Note: the PDK is modified. The flow below ran on ASAP7 with modified .lib files, in which the cells' delays, pin capacitances and power were randomly rescaled. The results are therefore not those of the original ASAP7. The other PDK files (.lef, .gds, wire RC) are unchanged.

--- src/rtl/pwm_multichannel.sv ---
// Multi-channel PWM generator sharing one frame counter; edge- or center-aligned frames,
// shadowed duty/period/mode that take effect only when the counter returns to zero.
module pwm_multichannel #(
  parameter int NCH   = 4,
  parameter int WIDTH = 8,
  localparam int CW   = (NCH > 1) ? $clog2(NCH) : 1
) (
  input  logic             clk,
  input  logic             reset,
  input  logic             enable,
  input  logic             mode,
  input  logic [WIDTH-1:0] period,
  input  logic             wr_en,
  input  logic [CW-1:0]    wr_ch,
  input  logic [WIDTH-1:0] wr_duty,
  input  logic [NCH-1:0]   polarity,
  output logic [NCH-1:0]   pwm_out,
  output logic             period_end
);

  // Count direction is the only state machine; it only leaves DIR_UP in center mode.
  typedef enum logic {
    DIR_UP   = 1'b0,
    DIR_DOWN = 1'b1
  } dir_t;

  dir_t             dir, dir_nxt;
  logic [WIDTH-1:0] cnt, cnt_nxt;
  logic [WIDTH-1:0] per_act;
  logic             mode_act;
  logic             frame_wrap;
  logic [WIDTH-1:0] duty_sh     [NCH];
  logic [WIDTH-1:0] duty_sh_nxt [NCH];
  logic [WIDTH-1:0] duty_act    [NCH];
  logic [NCH-1:0]   raw;

  // Next counter value; a frame boundary is any edge at which cnt lands on zero.
  // While disabled the counter is pinned at zero, so every edge reloads the active set.
  always_comb begin
    cnt_nxt = '0;
    dir_nxt = DIR_UP;
    if (!enable) begin
      cnt_nxt = '0;
      dir_nxt = DIR_UP;
    end else if (!mode_act || per_act == '0) begin
      cnt_nxt = (cnt >= per_act) ? '0 : cnt + WIDTH'(1);
    end else if (dir == DIR_UP) begin
      if (cnt >= per_act) begin
        cnt_nxt = per_act - WIDTH'(1);
        dir_nxt = (per_act == WIDTH'(1)) ? DIR_UP : DIR_DOWN;
      end else begin
        cnt_nxt = cnt + WIDTH'(1);
        dir_nxt = DIR_UP;
      end
    end else begin
      cnt_nxt = cnt - WIDTH'(1);
      dir_nxt = (cnt == WIDTH'(1)) ? DIR_UP : DIR_DOWN;
    end
    frame_wrap = (cnt_nxt == '0);
  end

  // Shadow next-values double as the forwarding path for writes landing on a boundary.
  always_comb begin
    for (int i = 0; i < NCH; i++) begin
      duty_sh_nxt[i] = (wr_en && wr_ch == CW'(i)) ? wr_duty : duty_sh[i];
      raw[i]         = (cnt < duty_act[i]);
    end
  end

  always_ff @(posedge clk or posedge reset) begin
    if (reset) begin
      cnt        <= '0;
      dir        <= DIR_UP;
      per_act    <= '0;
      mode_act   <= 1'b0;
      period_end <= 1'b0;
      pwm_out    <= '0;
      for (int i = 0; i < NCH; i++) begin
        duty_sh[i]  <= '0;
        duty_act[i] <= '0;
      end
    end else begin
      cnt        <= cnt_nxt;
      dir        <= dir_nxt;
      period_end <= enable && frame_wrap;
      pwm_out    <= enable ? (raw ^ polarity) : polarity;
      for (int i = 0; i < NCH; i++) begin
        duty_sh[i] <= duty_sh_nxt[i];
      end
      if (frame_wrap) begin
        per_act  <= period;
        mode_act <= mode;
        for (int i = 0; i < NCH; i++) begin
          duty_act[i] <= duty_sh_nxt[i];
        end
      end
    end
  end

endmodule

--- config.mk ---
export PLATFORM = asap7
export DESIGN_NAME = pwm_multichannel
export DESIGN_NICKNAME = d
export VERILOG_FILES = /design/src/rtl/pwm_multichannel.sv
export SDC_FILE = /design/constraint.sdc
export NUM_CORES = 1
export LEC_CHECK = 0
export BC_NLDM_LIB_FILES = /design/modified/asap7sc7p5t_AO_RVT_FF_nldm_211120.lib /design/modified/asap7sc7p5t_INVBUF_RVT_FF_nldm_220122.lib /design/modified/asap7sc7p5t_OA_RVT_FF_nldm_211120.lib /design/modified/asap7sc7p5t_SIMPLE_RVT_FF_nldm_211120.lib /design/modified/asap7sc7p5t_SEQ_RVT_FF_nldm_220123.lib
export BUFFER_PORTS_ARGS = -buffer_cell BUFx2_ASAP7_75t_R
export CAP_MARGIN = 5
export CELL_PAD_IN_SITES_DETAIL_PLACEMENT = 2
export CELL_PAD_IN_SITES_GLOBAL_PLACEMENT = 2
export CORE_MARGIN = 2
export CORE_UTILIZATION = 46
export CORNER = BC
export DETAILED_ROUTE_END_ITERATION = 12
export PLACE_DENSITY = 0.92
export SLEW_MARGIN = 5
export SYNTH_ARGS = -nofsm -noshare
export SYNTH_HDL_FRONTEND = slang
export SYNTH_SLANG_ARGS = --single-unit
--- constraint.sdc ---
# times in ps, capacitances in fF
create_clock -name clk -period 535 [get_ports clk]
set_input_delay 160.5 -clock clk [delete_from_list [all_inputs] [get_ports clk]]
set_output_delay 160.5 -clock clk [all_outputs]
set_load 0.5 [all_outputs]
--- asap7_excerpts/config.mk ---
# Excerpt of asap7/config.mk
# The design's config.mk overrides what is set with ?=.
export DONT_USE_CELLS          = *x1p*_ASAP7* *xp*_ASAP7*
export DONT_USE_CELLS          += SDF* ICG*
export MIN_ROUTING_LAYER       ?= M2
export MIN_CLK_ROUTING_LAYER   ?= M4
export MAX_ROUTING_LAYER       ?= M7
--- asap7_excerpts/tech.lef ---
# Excerpt of asap7/lef/asap7_tech_1x_201209.lef
LAYER M1
  TYPE ROUTING ;
  DIRECTION VERTICAL ;
  PITCH 0.036 ;
  WIDTH 0.018 ;
END M1
LAYER M2
  TYPE ROUTING ;
  DIRECTION HORIZONTAL ;
  WIDTH 0.018 ;
  PITCH 0.045 0.036 ;
END M2
LAYER M3
  TYPE ROUTING ;
  DIRECTION VERTICAL ;
  PITCH 0.036 ;
  WIDTH 0.018 ;
END M3
LAYER M4
  TYPE ROUTING ;
  DIRECTION HORIZONTAL ;
  PITCH 0.048 ;
  WIDTH 0.024 ;
END M4
LAYER M5
  TYPE ROUTING ;
  DIRECTION VERTICAL ;
  PITCH 0.048 ;
  WIDTH 0.024 ;
END M5
LAYER M6
  TYPE ROUTING ;
  DIRECTION HORIZONTAL ;
  PITCH 0.064 ;
  WIDTH 0.032 ;
END M6
LAYER M7
  TYPE ROUTING ;
  DIRECTION VERTICAL ;
  PITCH 0.064 ;
  WIDTH 0.032 ;
  TYPE ROUTING ;
  DIRECTION VERTICAL ;
END M7
# Excerpt of asap7/lef/asap7sc7p5t_28_R_1x_220121a.lef
SITE asap7sc7p5t
  CLASS CORE ;
  SIZE 0.054 BY 0.270 ;
END asap7sc7p5t
--- asap7_excerpts/setRC.tcl ---
# Excerpt of asap7/setRC.tcl
# kohm/um and fF/um, for estimates until the routed wires are extracted.
set_layer_rc -layer M2 -resistance 4.62311E-02 -capacitance 1.84542E-01
set_layer_rc -layer M3 -resistance 3.63251E-02 -capacitance 1.53955E-01
set_layer_rc -layer M4 -resistance 2.03083E-02 -capacitance 1.89434E-01
set_layer_rc -layer M5 -resistance 1.93005E-02 -capacitance 1.71593E-01
set_layer_rc -layer M6 -resistance 1.18619E-02 -capacitance 1.76146E-01
set_layer_rc -layer M7 -resistance 1.25311E-02 -capacitance 1.47030E-01
set_wire_rc -signal -resistance 3.23151E-02 -capacitance 1.73323E-01
set_wire_rc -clock -resistance 5.13971E-02 -capacitance 1.44549E-01
--- asap7_excerpts/modified/cells.lib ---
/* Modified .lib (not the original ASAP7 values) */
/* Excerpt of the modified library that the flow read. Cells: for some kinds of gate, the type with
   the most instances after synthesis (run 1). It also covers part of the worst setup path after
   synthesis (run 1). Delay tables are given for some arcs of that path, cut to the rows and columns
   near its slews and loads. Where several tables fit an arc's edges, the slowest sets its delay;
   tables that set no delay on this path are left out. The other tables are samples, cut to their
   first index points. All files have the units and conditions of the first. Everything else is left
   out. */
/* /design/modified/asap7sc7p5t_AO_RVT_FF_nldm_211120.lib (modified) */
library (asap7sc7p5t_AO_RVT_FF_nldm_211120) {
  delay_model : table_lookup;
  capacitive_load_unit (1,ff);
  leakage_power_unit : "1pW";
  time_unit : "1ps";
  voltage_unit : "1V";
  nom_voltage : 0.77;
  lu_table_template (delay_template_7x7_x1) {
    variable_1 : input_net_transition;
    variable_2 : total_output_net_capacitance;
  }
  cell (AO21x1_ASAP7_75t_R) {
    area : 0.08748;
    leakage_power () {
      value : 73.8136;
    }
    pin (Y) {
      direction : output;
      function : "(A1 * A2) + (B)";
    }
    pin (A1) {
      direction : input;
      capacitance : 0.409205;
    }
    pin (A2) {
      direction : input;
      capacitance : 0.418554;
    }
    pin (B) {
      direction : input;
      capacitance : 0.418746;
    }
  }
  cell (AO32x1_ASAP7_75t_R) {
    area : 0.11664;
    pin (Y) {
      direction : output;
      function : "(A1 * A2 * A3) + (B1 * B2)";
      timing () {
        related_pin : "A2";
        timing_sense : positive_unate;
        timing_type : combinational;
        when : "(A1 * A3 * B1 * !B2)";
        cell_fall (delay_template_7x7_x1) {
          index_1 ("10, 20, 40, 80");
          index_2 ("0.72, 1.44");
          values ( \
            "34.8766, 38.8576", \
            "38.6202, 42.5896", \
            "45.1021, 49.1258", \
            "55.0562, 59.3278" \
          );
        }
      }
    }
    pin (A1) {
      direction : input;
      capacitance : 0.366916;
    }
    pin (A2) {
      direction : input;
      capacitance : 0.310026;
    }
    pin (A3) {
      direction : input;
      capacitance : 0.341516;
    }
    pin (B1) {
      direction : input;
      capacitance : 0.3207;
    }
    pin (B2) {
      direction : input;
      capacitance : 0.292439;
    }
  }
}
/* /design/modified/asap7sc7p5t_INVBUF_RVT_FF_nldm_220122.lib (modified) */
library (asap7sc7p5t_INVBUF_RVT_FF_nldm_211120) {
  lu_table_template (delay_template_7x7_x1) {
    variable_1 : input_net_transition;
    variable_2 : total_output_net_capacitance;
  }
  power_lut_template (power_template_7x7_x1) {
    variable_1 : input_transition_time;
    variable_2 : total_output_net_capacitance;
  }
  cell (BUFx2_ASAP7_75t_R) {
    area : 0.0729;
    leakage_power () {
      value : 87.8484;
    }
    pin (Y) {
      direction : output;
      function : "A";
      internal_power () {
        related_pin : "A";
        rise_power (power_template_7x7_x1) {
          index_1 ("5, 10");
          index_2 ("1.44, 2.88");
          values ( \
            "0.155462, 0.162556", \
            "0.150808, 0.156986" \
          );
        }
      }
    }
    pin (A) {
      direction : input;
      capacitance : 0.484715;
    }
  }
  cell (BUFx3_ASAP7_75t_R) {
    area : 0.08748;
    pin (Y) {
      direction : output;
      function : "A";
      timing () {
        related_pin : "A";
        timing_sense : positive_unate;
        timing_type : combinational;
        cell_rise (delay_template_7x7_x1) {
          index_1 ("10, 20, 40");
          index_2 ("5.76, 11.52");
          values ( \
            "18.0177, 23.4309", \
            "20.8023, 26.1717", \
            "24.5417, 30.0052" \
          );
        }
        cell_fall (delay_template_7x7_x1) {
          index_1 ("5, 10, 20");
          index_2 ("1.44, 2.88, 5.76");
          values ( \
            "12.4188, 14.0614, 16.8321", \
            "14.065, 15.7088, 18.4726", \
            "17.211, 18.8509, 21.6199" \
          );
        }
      }
    }
    pin (A) {
      direction : input;
      capacitance : 0.582551;
    }
  }
  cell (INVx1_ASAP7_75t_R) {
    area : 0.04374;
    leakage_power () {
      value : 19.8959;
    }
    pin (Y) {
      direction : output;
      function : "!A";
      timing () {
        related_pin : "A";
        timing_sense : negative_unate;
        timing_type : combinational;
        cell_rise (delay_template_7x7_x1) {
          index_1 ("10, 20");
          index_2 ("2.88, 5.76");
          values ( \
            "15.4835, 24.831", \
            "19.7714, 29.1238" \
          );
        }
      }
    }
    pin (A) {
      direction : input;
      capacitance : 0.587996;
    }
  }
}
/* /design/modified/asap7sc7p5t_OA_RVT_FF_nldm_211120.lib (modified) */
library (asap7sc7p5t_OA_RVT_FF_nldm_211120) {
  lu_table_template (delay_template_7x7_x1) {
    variable_1 : input_net_transition;
    variable_2 : total_output_net_capacitance;
  }
  power_lut_template (power_template_7x7_x1) {
    variable_1 : input_transition_time;
    variable_2 : total_output_net_capacitance;
  }
  cell (OA21x2_ASAP7_75t_R) {
    area : 0.10206;
    leakage_power () {
      value : 121.945;
    }
    pin (Y) {
      direction : output;
      function : "(A1 * B) + (A2 * B)";
      timing () {
        related_pin : "A2";
        timing_sense : positive_unate;
        timing_type : combinational;
        cell_rise (delay_template_7x7_x1) {
          index_1 ("10, 20");
          index_2 ("1.44, 2.88");
          values ( \
            "15.4311, 17.7924", \
            "17.9665, 20.3216" \
          );
        }
      }
      internal_power () {
        related_pin : "B";
        when : "(!A1 * A2)";
        rise_power (power_template_7x7_x1) {
          index_1 ("5, 10");
          index_2 ("1.44, 2.88, 5.76");
          values ( \
            "0.179091, 0.187379, 0.196615", \
            "0.174225, 0.181962, 0.191689" \
          );
        }
      }
    }
    pin (A1) {
      direction : input;
      capacitance : 0.568888;
    }
    pin (A2) {
      direction : input;
      capacitance : 0.596611;
    }
    pin (B) {
      direction : input;
      capacitance : 0.585415;
    }
  }
}
/* /design/modified/asap7sc7p5t_SIMPLE_RVT_FF_nldm_211120.lib (modified) */
library (asap7sc7p5t_SIMPLE_RVT_FF_nldm_250407) {
  lu_table_template (delay_template_7x7) {
    variable_1 : input_net_transition;
    variable_2 : total_output_net_capacitance;
  }
  cell (AND3x1_ASAP7_75t_R) {
    area : 0.08748;
    cell_leakage_power : 69.6409;
    leakage_power () {
      value : 69.6409;
    }
    pin (Y) {
      direction : output;
      function : "(A * B * C)";
      timing () {
        related_pin : "A";
        timing_sense : positive_unate;
        timing_type : combinational;
        cell_rise (delay_template_7x7) {
          index_1 ("5, 10, 20");
          index_2 ("0.72, 1.44, 2.88");
          values ( \
            "15.393, 17.8948, 22.1667", \
            "16.6202, 19.108, 23.3733", \
            "19.0527, 21.5536, 25.8324" \
          );
        }
      }
    }
    pin (A) {
      direction : input;
      capacitance : 0.633722;
    }
    pin (B) {
      direction : input;
      capacitance : 0.594074;
    }
    pin (C) {
      direction : input;
      capacitance : 0.626054;
    }
  }
  cell (MAJx2_ASAP7_75t_R) {
    area : 0.13122;
    cell_leakage_power : 168.126;
    leakage_power () {
      value : 168.126;
    }
    pin (Y) {
      direction : output;
      function : "(A * B) + (A * C) + (B * C)";
      timing () {
        related_pin : "A";
        timing_sense : positive_unate;
        timing_type : combinational;
        cell_rise (delay_template_7x7) {
          index_1 ("5, 10");
          index_2 ("1.44, 2.88, 5.76");
          values ( \
            "16.7458, 19.3366, 23.7687", \
            "18.2012, 20.788, 25.2093" \
          );
        }
      }
    }
    pin (A) {
      direction : input;
      capacitance : 0.44226;
    }
    pin (B) {
      direction : input;
      capacitance : 0.837969;
    }
    pin (C) {
      direction : input;
      capacitance : 0.72163;
    }
  }
  cell (NAND2x1_ASAP7_75t_R) {
    area : 0.08748;
    cell_leakage_power : 64.2601;
    leakage_power () {
      value : 64.2601;
    }
    pin (Y) {
      direction : output;
      function : "(!A) + (!B)";
      timing () {
        related_pin : "A";
        timing_sense : negative_unate;
        timing_type : combinational;
        cell_rise (delay_template_7x7) {
          index_1 ("5, 10");
          index_2 ("0.72, 1.44");
          values ( \
            "10.3916, 13.0746", \
            "12.5879, 15.287" \
          );
        }
      }
    }
    pin (A) {
      direction : input;
      capacitance : 0.938713;
    }
    pin (B) {
      direction : input;
      capacitance : 0.940078;
    }
  }
  cell (NOR2x1_ASAP7_75t_R) {
    area : 0.08748;
    cell_leakage_power : 42.6618;
    leakage_power () {
      value : 42.6618;
    }
    pin (Y) {
      direction : output;
      function : "(!A * !B)";
      timing () {
        related_pin : "A";
        timing_sense : negative_unate;
        timing_type : combinational;
        cell_rise (delay_template_7x7) {
          index_1 ("10, 20");
          index_2 ("0.72, 1.44");
          values ( \
            "10.9315, 13.594", \
            "13.076, 16.2504" \
          );
        }
      }
    }
    pin (A) {
      direction : input;
      capacitance : 0.740819;
    }
    pin (B) {
      direction : input;
      capacitance : 0.750849;
    }
  }
  cell (OR3x1_ASAP7_75t_R) {
    area : 0.08748;
    cell_leakage_power : 94.6487;
    leakage_power () {
      value : 94.6487;
    }
    pin (Y) {
      direction : output;
      function : "(A) + (B) + (C)";
    }
    pin (A) {
      direction : input;
      capacitance : 0.516419;
    }
    pin (B) {
      direction : input;
      capacitance : 0.484418;
    }
    pin (C) {
      direction : input;
      capacitance : 0.510552;
    }
  }
  cell (OR5x1_ASAP7_75t_R) {
    area : 0.11664;
    pin (Y) {
      direction : output;
      function : "(A) + (B) + (C) + (D) + (E)";
      timing () {
        related_pin : "A";
        timing_sense : positive_unate;
        timing_type : combinational;
        cell_fall (delay_template_7x7) {
          index_1 ("5, 10");
          index_2 ("0.72, 1.44");
          values ( \
            "24.0748, 27.1599", \
            "25.0456, 28.1319" \
          );
        }
      }
    }
    pin (A) {
      direction : input;
      capacitance : 0.448199;
    }
    pin (B) {
      direction : input;
      capacitance : 0.412758;
    }
    pin (C) {
      direction : input;
      capacitance : 0.411174;
    }
    pin (D) {
      direction : input;
      capacitance : 0.411495;
    }
    pin (E) {
      direction : input;
      capacitance : 0.443703;
    }
  }
  cell (TIEHIx1_ASAP7_75t_R) {
    area : 0.04374;
    cell_leakage_power : 0.977276;
    leakage_power () {
      value : 0.977276;
    }
    pin (H) {
      direction : output;
      function : "1";
    }
  }
  cell (XNOR2x2_ASAP7_75t_R) {
    area : 0.16038;
    cell_leakage_power : 117.317;
    leakage_power () {
      value : 117.317;
    }
    pin (Y) {
      direction : output;
      function : "(A * B) + (!A * !B)";
      timing () {
        related_pin : "A";
        timing_sense : non_unate;
        timing_type : combinational;
        cell_rise (delay_template_7x7) {
          index_1 ("5, 10");
          index_2 ("1.44, 2.88");
          values ( \
            "20.7353, 23.0027", \
            "21.8907, 24.1635" \
          );
        }
      }
    }
    pin (A) {
      direction : input;
      capacitance : 0.790035;
    }
    pin (B) {
      direction : input;
      capacitance : 0.740468;
    }
  }
}
/* /design/modified/asap7sc7p5t_SEQ_RVT_FF_nldm_220123.lib (modified) */
library (asap7sc7p5t_SEQ_RVT_FF_nldm_220123) {
  lu_table_template (delay_template_7x7) {
    variable_1 : input_net_transition;
    variable_2 : total_output_net_capacitance;
  }
  power_lut_template (passive_power_template_7x1) {
    variable_1 : input_transition_time;
  }
  cell (DFFASRHQNx1_ASAP7_75t_R) {
    area : 0.37908;
    leakage_power () {
      value : 141.097;
    }
    pin (QN) {
      direction : output;
      function : "IQN";
      timing () {
        related_pin : "CLK";
        timing_sense : non_unate;
        timing_type : rising_edge;
        cell_rise (delay_template_7x7) {
          index_1 ("5, 10");
          index_2 ("0.72, 1.44");
          values ( \
            "43.2244, 47.3567", \
            "44.997, 49.1412" \
          );
        }
      }
    }
    pin (CLK) {
      direction : input;
      capacitance : 0.407553;
      internal_power () {
        when : "(!D * !RESETN * !SETN * !QN)";
        rise_power (passive_power_template_7x1) {
          index_1 ("5, 10");
          values ( \
            "0.351225, 0.346143" \
          );
        }
      }
    }
    pin (D) {
      direction : input;
      capacitance : 0.504977;
    }
    pin (RESETN) {
      direction : input;
      capacitance : 0.650356;
    }
    pin (SETN) {
      direction : input;
      capacitance : 0.943213;
    }
    ff (IQN,IQNN) {
      clear : "!SETN";
      clocked_on : "CLK";
      next_state : "!D";
      preset : "!RESETN";
    }
  }
}
# results with the modified .lib
== After elaboration in Yosys (flattened, before gate mapping) ==
Cells that the tools add are included.

* Bits in registers: 87
* Output and inout bits: 5

* Add/sub/neg operators: 3
* $lt $le $gt $ge: 5
* Equal/unequal tests: 5
* Muxes and demuxes: 16
* Bitwise operators: 1
* Reductions and logical operators: 10

{| class="wikitable"
|+ Operators with widths
! kind !! number
|-
| two-way mux 8 bit || 9
|-
| less-than comparator 8 bit || 4
|-
| == test 8 x 1 -> 1 bit, second input constant || 2
|-
| zero test 8 bit || 2
|-
| subtractor 8 x 1 -> 8 bit, second input constant || 2
|-
| adder 8 x 1 -> 8 bit, second input constant || 1
|-
| greater-or-equal comparator 8 bit || 1
|-
| two-way mux 1 bit || 6
|-
| logical AND 1 bit || 5
|-
| == test 2 bit, second input constant || 2
|-
| two-way mux 4 bit || 1
|-
| bitwise XOR 4 bit || 1
|-
| == test 2 x 1 -> 1 bit, second input constant || 1
|-
| zero test 2 bit || 1
|-
| zero test 1 bit || 1
|-
| logical OR 1 bit || 1
|}

== Longest topological paths before layout ==
Gate-level depths: netlist (run 1).

* Depth in word-level cells: 7
* Depth in mapped cells: 13

== Worst setup path after synthesis (run 1) ==
OpenSTA, ideal clock, no wires.

* Path type: input port to flip-flop
* Start point: input port enable
* End point: register per_act[5]
* Library setup time: 17.1 ps
* Arrival time: 395.1 ps
* Required time: 517.9 ps
* Setup slack: 122.9 ps
* Stages: 11
* Buffers on the path: 4
* Cell sequence: BUFx2 > INVx1 > NOR2x2 > AO32x1 > AO32x1 > BUFx3 > OR5x1 > BUFx3 > NOR2x1 > BUFx3 > OA21x2

* Longest elaborated chain between the ends: 2

{| class="wikitable"
|+ RTL lines
! what !! line !! source
|-
| from (decl) || 10 || <nowiki>input logic enable,</nowiki>
|-
| two-way mux 8 bit || 42 || <nowiki>if (!enable) begin</nowiki>
|-
| net cnt_nxt[1] || 28 || <nowiki>logic [WIDTH-1:0] cnt, cnt_nxt;</nowiki>
|-
| zero test 8 bit || 59 || <nowiki>frame_wrap = (cnt_nxt == '0);</nowiki>
|-
| to (signal assigned) || 91 || <nowiki>per_act <= period;</nowiki>
|-
| to (decl) || 29 || <nowiki>logic [WIDTH-1:0] per_act;</nowiki>
|}

The timed path passes the listed nets, and every way through them passes these cells.
A chain may end at the register's enable or synchronous reset.

== Worst setup path in the final report (run 1) ==
* Start point: register cnt[3]
* End point: register duty_act[15] (netlist name)

* Longest elaborated chain between the ends: 6

{| class="wikitable"
|+ RTL lines
! what !! line !! source
|-
| from (decl) || 28 ||
|-
| from (signal assigned) || 83 || <nowiki>cnt <= cnt_nxt;</nowiki>
|-
| adder 8 x 1 -> 8 bit or greater-or-equal comparator 8 bit (tied branches) || 46, 52, 48 ||
|-
| two-way mux 8 bit || 48 || <nowiki>if (cnt >= per_act) begin</nowiki>
|-
| two-way mux 8 bit || 47 || <nowiki>end else if (dir == DIR_UP) begin</nowiki>
|-
| two-way mux 8 bit * || 45 || <nowiki>end else if (!mode_act || per_act == '0) begin</nowiki>
|-
| two-way mux 8 bit * || 42 ||
|-
| net cnt_nxt[6] || 28 ||
|-
| zero test 8 bit * || 59 ||
|-
| to (signal, indexed assignment) || 94 || <nowiki>duty_act[i] <= duty_sh_nxt[i];</nowiki>
|-
| to (decl) || 34 || <nowiki>logic [WIDTH-1:0] duty_act [NCH];</nowiki>
|}

Mark *: on every way through the listed nets, which the timed path passes. The rest lies on a longest branch.

== Cells and area after synthesis (run 1), for the excerpt's cell types ==
{| class="wikitable"
|+ Cells by type
! library cell !! number !! area of all instances (um^2)
|-
| DFFASRHQNx1 || 87 || 32.980
|-
| BUFx2 || 53 || 3.864
|-
| OA21x2 || 48 || 4.899
|-
| AO21x1 || 43 || 3.762
|-
| NOR2x1 || 38 || 3.324
|-
| INVx1 || 26 || 1.137
|-
| XNOR2x2 || 19 || 3.047
|-
| OR3x1 || 13 || 1.137
|-
| MAJx2 || 12 || 1.575
|-
| AND3x1 || 12 || 1.050
|-
| NAND2x1 || 11 || 0.962
|-
| BUFx3 || 8 || 0.700
|-
| AO32x1 || 5 || 0.583
|-
| OR5x1 || 1 || 0.117
|-
| TIEHIx1 || 1 || 0.044
|-
| types not in the excerpt (24) || 113 || 13.676
|-
| all cells || 490 || 72.856
|}

== Slew, load and delay along the worst setup path after synthesis (run 1) ==
OpenSTA, ideal clock, no wires.

* Path type: input port to flip-flop
* Input arrival: 160.5 ps

{| class="wikitable"
|+ Arc by arc
! library cell !! arc !! edge in and out !! slew at the input (ps) !! fanout !! load capacitance (fF) !! arc delay (ps) !! arrival at the output (ps)
|-
| BUFx2 || A to Y || fall to fall || 0.0 || 7 || 4.41 || 16.3 || 176.8
|-
| INVx1 || A to Y || fall to rise || 14.3 || 4 || 3.19 || 18.3 || 195.2
|-
| NOR2x2 || A to Y || rise to fall || 26.9 || 9 || 4.02 || 21.6 || 216.8
|-
| AO32x1 || A2 to Y || fall to fall || 24.9 || 1 || 0.32 || 38.0 || 254.8
|-
| AO32x1 || B1 to Y || fall to fall || 11.6 || 1 || 0.58 || 35.5 || 290.2
|-
| BUFx3 || A to Y || fall to fall || 13.2 || 2 || 0.95 || 14.5 || 304.8
|-
| OR5x1 || A to Y || fall to fall || 5.3 || 1 || 0.58 || 23.6 || 328.3
|-
| BUFx3 || A to Y || fall to fall || 10.3 || 7 || 5.43 || 18.2 || 346.5
|-
| NOR2x1 || A to Y || fall to rise || 12.5 || 2 || 1.18 || 13.2 || 359.8
|-
| BUFx3 || A to Y || rise to rise || 16.5 || 10 || 5.93 || 20.0 || 379.8
|-
| OA21x2 || A2 to Y || rise to rise || 15.4 || 1 || 0.50 || 15.3 || 395.1
|}

* Arrival time: 395.1 ps
* Required time: 517.9 ps
* Setup slack: 122.9 ps

# results with the modified .lib
==> metrics.csv, run 1 <==
stage;metric;value;unit
pwr;vdd.ir_drop.worst;0.00148;V
timing;finalSetupViolCount;0;
timing;finalHoldViolCount;0;
clock_tree;cts_sinks;87;
pwr;switchingPower;0.214;mW
die;die-area;275;um^2
worst_hold_path;holdCritStartpoint;duty_act[8]$_DFFE_PP0P_;
synth;yosys_most_used_dff;DFFASRHQNx1;
pwr;powerDensity;8470;nW/um^2
worst_setup_path;reg2reg_slack;111;ps
routing;post_drt_wl_per_cell;2.40;um
cells_and_area;final_nets;580;
synth;synthTopCellsByCount;DFFASRHQNx1 (87), BUFx2 (53), OA21x2 (48), AO21x1 (43), NOR2x1 (38);
worst_setup_path;startpoint_type;flip-flop;
worst_setup_path;critical_path.max_fanout;31;
clock_tree;cts_setup_buffers;0;
routing;drtIter0Drc;124;
cells_and_area;layout-drive-gt1-share;31.0;%
synth;synth.avg_cell_area;0.149;um^2
timing;worst_pin_slew;147;ps
worst_setup_path;worstSetupPathType;reg2reg;
clock_tree;cts.htree.levels;3;
synth;yosys.area.top_type;DFFASRHQNx1;
synth;synth_top_area_share;45.3;%
die;coreArea;156;um^2
die;pin_count;32;
clock_tree;tritoncts;built;
routing;viasPerCell;7.18;
timing;min_period_over_period;79.2;%
synth;netlist_area;72.9;um^2
synth;ys_ff_latch;87;
pwr;p_int;0.445;mW
timing;fin_skew;4.08;ps
routing;routed-via-count;4664;
worst_setup_path;critPathLaunch;cnt[3]$_DFF_PP0_;
synth;yosys_warnings;1;
synth;yosysMostFrequentCell;DFFASRHQNx1;
pwr;comb_power_share;29.2;%
routing;antenna_left;0;
placement;dp_hpwl;1190;um
worst_setup_path;r2r_start;cnt[3]$_DFF_PP0_;
routing;routed_wl;1560;um
clock_tree;ctsResizeCount;0;
status;status;completed;
synth;synth_area_leaders;DFFASRHQNx1 (45%), OA21x2 (6.7%), BUFx2 (5.3%), AO21x1 (5.2%), OAI21x1 (5.1%);
clock_tree;root_buffer;BUFx4;
worst_setup_path;cp.required;567;ps
pwr;power.share.switching;32.5;%
global_routing;grt_first_pass_wirelength;2460;um
flow_run;max_cap_violations;0;
synth;syn_inst;490;
clock_tree;clkTransAtPathRegs;17;ps
die;die_y;16.6;um
die;initial_core_util;46.8;%
clock_tree;clockBufferDepth;2;
die;row_count;46;
global_routing;grt_pass1_vias;4503;
global_routing;grt_usage;6.92;%
routing;dr.pass1.iters;4;
timing;fmax;2360;MHz
worst_hold_path;hold_class;reg2reg;
pwr;power_frac_seq;53.3;%
timing;timing.slew.headroom;54.2;%
clock_tree;numCtsBuffers;9;
clock_tree;clock_latency;50;ps
timing;fin_crit;424;ps
pwr;power.total;0.659;mW
timing;slew_violations;0;
synth;ys_async_sr_fraction;100;%
cells_and_area;area_delta_synth_final;6.86;%
die;chipWidth;16.6;um
synth;yosysSeqAreaShare;45.3;%
synth;synth.distinct_cells;39;
routing;drc;0;
global_routing;grt_max_degree;66;
placement;port_buffers;31;
pwr;clkPwrFrac;17.5;%
cells_and_area;n_antenna_cell;0;
placement;finalWeightedCongestion;0.556;
worst_setup_path;crit_path_end_kind;flip-flop;
timing;hold-worst-slack;50.0;ps
timing;rsz0062_at_grt;no;
global_routing;grt_overflow;0;
timing;setup_tns;0;ps
worst_setup_path;worstPathArrival;456;ps
pwr;p_leak;35.1;nW
clock_tree;holdBufCountCts;0;
==> final timing paths <==
check                                                 to  depth (start not counted)
worst min-delay path             duty_act[8]$_DFFE_PP0P_                          2
worst min register to register   duty_act[8]$_DFFE_PP0P_                          2
min in group asynchronous         per_act[1]$_DFFE_PP0P_                          2
worst max-delay path            duty_act[15]$_DFFE_PP0P_                         10
max in group asynchronous       duty_act[21]$_DFFE_PP0P_                          3
worst max register to register  duty_act[15]$_DFFE_PP0P_                         10
==> worst max-delay path: stages, from the launching register on <==
cell	delay [ps]
DFFASRHQNx1	71
INVx1	42
OA211x2	32
AO21x1	32
OAI21x1	25
AND5x1	33
AO211x2	34
OR3x1	37
BUFx3	36
OR2x6	33
OA21x2	20
==> registers in the layout, indices dropped and copies added, names as in the netlist <==
register / cells
cnt: 8
pwm_out: 4
dir: 1
duty_act: 32
duty_sh: 32
mode_act: 1
period_end: 1
per_act: 8
==> final cells by class <==
cell class | instances | area (um^2)
Sequential cell | 87 | 33.0
Inverter | 28 | 1.30
Fill cell | 970 | 77.7
Clock inverter | 4 | 0.335
Clock buffer | 12 | 1.24
Tap cell | 92 | 2.68
Timing Repair Buffer | 36 | 2.70
Multi-Input combinational cell | 304 | 32.8
Tie cell | 87 | 3.81
==> cell usage in the layout (no fill, tap or decap), drive strengths merged <==
master      n
MAJ        12
NAND2      11
AND5        5
AO21       44
INV        32
OR4         2
OR2        12
AO211       2
AOI21       1
AO22        6
OA22        5
AND4        4
OR5         1
XNOR2      19
TIEHI      87
OAI22       2
OA21       48
AOI22       1
BUF        48
AO32        5
XOR2        1
OR3        13
AND2       10
AND3       13
DFFASRHQN  87
OA211       5
OAI21      32
NOR2       39
AO221      10
NOR3        1
==> layer usage <==
| layer | GRT usage, % | routed length, um |
|---|---|---|
| M2 | 14.9 | 596 |
| M3 | 14.5 | 808 |
| M4 | 1.95 | 118 |
| M5 | 2.19 | 39 |
| M6 | 0 | 0 |
| M7 | 0 | 0 |
==> stage by stage <==
step	instances	util, %	setup WS [ps]	instance area [um^2]
2_1_floorplan	576	-	123	76.6
3_3_place_gp	634	49.0	89.6	76.3
3_5_place_dp	634	49.0	84.0	76.3
4_1_cts	650	50.0	119	77.9
5_1_grt	650	50.0	103	77.9
6_report	650	50.0	111	77.9
==> kinds of logic (layout without fill, tap and decap cells) <==
group	count (synthesis)	in the layout	share of synthesized area, %
compound gates	161	161	24.2
simple gates	111	111	14.2
buf+inv	98	80	9.63
flops	87	87	45.3
xor+xnor	20	20	4.40
fa+ha+maj	12	12	2.16
other cells	1	87	0.0600
==> power by group through the flow <==
stage	logic [mW]	registers, mW	clock network (mW)
CTS	0.193	0.351	0.118
global placement	0.187	0.356	0
detailed placement	0.192	0.357	0
finish	0.192	0.351	0.116
floorplan	0.195	0.342	0
global route	0.204	0.355	0.125
No activity file was read; power rests on OpenSTA's default activity.
==> run 2: changes to the inputs <==
--- a/config.mk
+++ b/config.mk
@@ -11,10 +11,10 @@
 export CELL_PAD_IN_SITES_DETAIL_PLACEMENT = 2
 export CELL_PAD_IN_SITES_GLOBAL_PLACEMENT = 2
 export CORE_MARGIN = 2
-export CORE_UTILIZATION = 46
+export CORE_UTILIZATION = 43
 export CORNER = BC
 export DETAILED_ROUTE_END_ITERATION = 12
-export PLACE_DENSITY = 0.92
+export PLACE_DENSITY = 0.87
 export SLEW_MARGIN = 5
 export SYNTH_ARGS = -nofsm -noshare
 export SYNTH_HDL_FRONTEND = slang
==> constraint.sdc (replaced) <==
# times in ps, capacitances in fF
create_clock -name clk -period 440 [get_ports clk]
set_input_delay 132 -clock clk [delete_from_list [all_inputs] [get_ports clk]]
set_output_delay 132 -clock clk [all_outputs]
set_load 0.5 [all_outputs]
# results with the modified .lib
==> metrics.csv, run 2 (synthesis results as in run 1) <==
stage;metric;value;unit;change
clock_tree;numCtsBuffers;9;;unchanged
timing;min_period_over_period;89.9;%;was 79.2%
die;pin_count;32;;unchanged
pwr;comb_power_share;29.2;%;about the same
routing;dr.pass1.iters;4;;unchanged
die;coreArea;164;um^2;was 156 um^2
routing;drc;0;;unchanged
cells_and_area;layout-drive-gt1-share;31.9;%;was 31.0%
worst_setup_path;worstSetupPathType;reg2reg;;unchanged
placement;place_ws;28.9;ps;was 84.0 ps
global_routing;grt_max_degree;88;;was 66
pwr;powerDensity;10400;nW/um^2;was 8470 nW/um^2
worst_setup_path;startpoint_type;flip-flop;;unchanged
routing;post_drt_wl_per_cell;2.38;um;was 2.40 um
clock_tree;tritoncts;built;;unchanged
global_routing;grt_usage;6.75;%;was 6.92%
worst_setup_path;worstPathArrival;429;ps;was 456 ps
global_routing;grt_pass1_vias;4512;;was 4503
timing;finalWorstSetupSlack;44.3;ps;was 111 ps
status;status;completed;;unchanged
cells_and_area;stdcell_area;78.9;um^2;was 77.9 um^2
pwr;p_int;0.549;mW;was 0.445 mW
timing;worst_pin_slew;207;ps;was 147 ps
routing;wl_m3;820;um;was 808 um
global_routing;grt_first_pass_wirelength;2470;um;was 2460 um
pwr;vdd.ir_drop.worst;0.00220;V;was 0.00148 V
cells_and_area;final_nets;587;;was 580
global_routing;grt_overflow;0;;unchanged
routing;routed_wl;1570;um;was 1560 um
cells_and_area;n_antenna_cell;0;;unchanged
die;initial_core_util;44.3;%;was 46.8%
pwr;switchingPower;0.269;mW;was 0.214 mW
pwr;p_leak;36.1;nW;was 35.1 nW
die;chipWidth;17.0;um;was 16.6 um
pwr;clkPwrFrac;18.9;%;was 17.5%
cells_and_area;area_delta_synth_final;8.35;%;was 6.86%
pwr;power_frac_seq;51.9;%;was 53.3%
routing;antenna_left;0;;unchanged
clock_tree;cts.htree.levels;3;;unchanged
clock_tree;ctsResizeCount;0;;unchanged
cells_and_area;biggestRegsByFlops;duty_act (32), duty_sh (32);;unchanged
worst_setup_path;critical_path.max_fanout;24;;was 31
worst_setup_path;crit_path_end_kind;flip-flop;;unchanged
timing;rsz0062_at_grt;no;;unchanged
die;row_count;47;;was 46
timing;finalHoldViolCount;0;;unchanged
die;die-area;290;um^2;was 275 um^2
placement;dp_hpwl;1190;um;about the same
clock_tree;clkTransAtPathRegs;19;ps;was 17 ps
timing;fin_skew;3.17;ps;was 4.08 ps
timing;fmax;2530;MHz;was 2360 MHz
routing;m2_length;596;um;unchanged
placement;finalWeightedCongestion;0.550;;was 0.556
clock_tree;clock_latency;48;ps;was 50 ps
timing;setup_tns;0;ps;unchanged
clock_tree;root_buffer;BUFx4;;unchanged
worst_setup_path;cp.required;473;ps;was 567 ps
timing;fin_crit;396;ps;was 424 ps
die;die_y;17.0;um;was 16.6 um
placement;port_buffers;31;;unchanged
clock_tree;holdBufCountCts;0;;unchanged
timing;timing.slew.headroom;35.2;%;was 54.2%
flow_run;max_cap_violations;0;;unchanged
timing;slew_violations;0;;unchanged
timing;finalSetupViolCount;0;;unchanged
clock_tree;cts_setup_buffers;0;;unchanged
cells_and_area;final_cell_mix;DFFASRHQNx1 (87), TIEHIx1 (87), OA21x2 (48), AO21x1 (43), NOR2x1 (38);;unchanged
routing;wl_m4;121;um;was 118 um
clock_tree;clockBufferDepth;2;;unchanged
pwr;power.share.switching;32.9;%;was 32.5%
routing;drtIter0Drc;96;;was 124
routing;viasPerCell;6.96;;was 7.18
routing;routed-via-count;4584;;was 4664
clock_tree;cts_sinks;87;;unchanged
placement;postPlaceCellArea;77.0;um^2;was 76.3 um^2
worst_hold_path;hold_class;reg2reg;;unchanged
==> run 2: changes by cell type in the layout (fill, tap and decap cells not counted) <==
cell and change:
BUFx16f +1, BUFx2 -2, BUFx3 +7, BUFx8 -1
CKINVDCx5p33 +1, INVx4 +1
==> run 2: cell type report <==
class	instances	area, um^2
Clock buffer	10	1.24
Tap cell	94	2.74
Fill cell	1009	85.5
Multi-Input combinational cell	304	32.8
Tie cell	87	3.81
Clock inverter	6	0.744
Sequential cell	87	33.0
Timing Repair Buffer	43	3.31
Inverter	28	1.30
==> run 2: path summary, 6_finish.rpt <==
kind,from,endpoint,slack (ps),depth (start not counted)
max,cnt[7]$_DFF_PP0_,duty_act[3]$_DFFE_PP0P_,44,9
min,duty_act[16]$_DFFE_PP0P_,duty_act[16]$_DFFE_PP0P_,51,2
max reg2reg,cnt[7]$_DFF_PP0_,duty_act[3]$_DFFE_PP0P_,44,9
min reg2reg,duty_act[16]$_DFFE_PP0P_,duty_act[16]$_DFFE_PP0P_,51,2
max in group asynchronous,reset,pwm_out[0]$_DFF_PP0_,269,3
min in group asynchronous,reset,per_act[1]$_DFFE_PP0P_,117,3
==> run 2: metal layers <==
metal,vias up,share of wire [%],GRT usage (%)
M1,1708,-,-
M2,2674,38,14.6
M3,178,52,14.4
M4,24,7.7,1.90
M5,0,1.8,1.66
M6,0,0,0
M7,-,0,0
==> run 2: power by group through the flow <==
stage | Clock (mW) | Combinational [mW] | Sequential, mW
after global placement | 0 | 0.232 | 0.431
after CTS | 0.157 | 0.239 | 0.426
after detailed placement | 0 | 0.238 | 0.434
final | 0.154 | 0.239 | 0.425
after floorplan | 0 | 0.237 | 0.415
after global routing | 0.166 | 0.252 | 0.430
==> run 2: per-stage QoR <==
stage / hold slack [ps] / utilization (%) / power (mW) / std cells
6_report: 50.7 / 48.0 / 0.818 / 659
5_1_grt: 52.9 / 48.0 / 0.848 / 659
4_1_cts: 51.2 / 48.0 / 0.822 / 659
3_5_place_dp: 51.1 / 46.8 / 0.672 / 643
3_3_place_gp: 50.1 / 46.8 / 0.663 / 643
2_1_floorplan: 48.3 / - / 0.653 / 576
==> run 2: worst max-delay path: stages, from the launching register on <==
cell and delay [ps]:
DFFASRHQNx1 73, INVx1 36, AO22x1 43, OAI22x1 20, AO32x1 50, AO32x1 40, OR5x1 37, BUFx3 36
OAI21x1 17, OA21x2 16
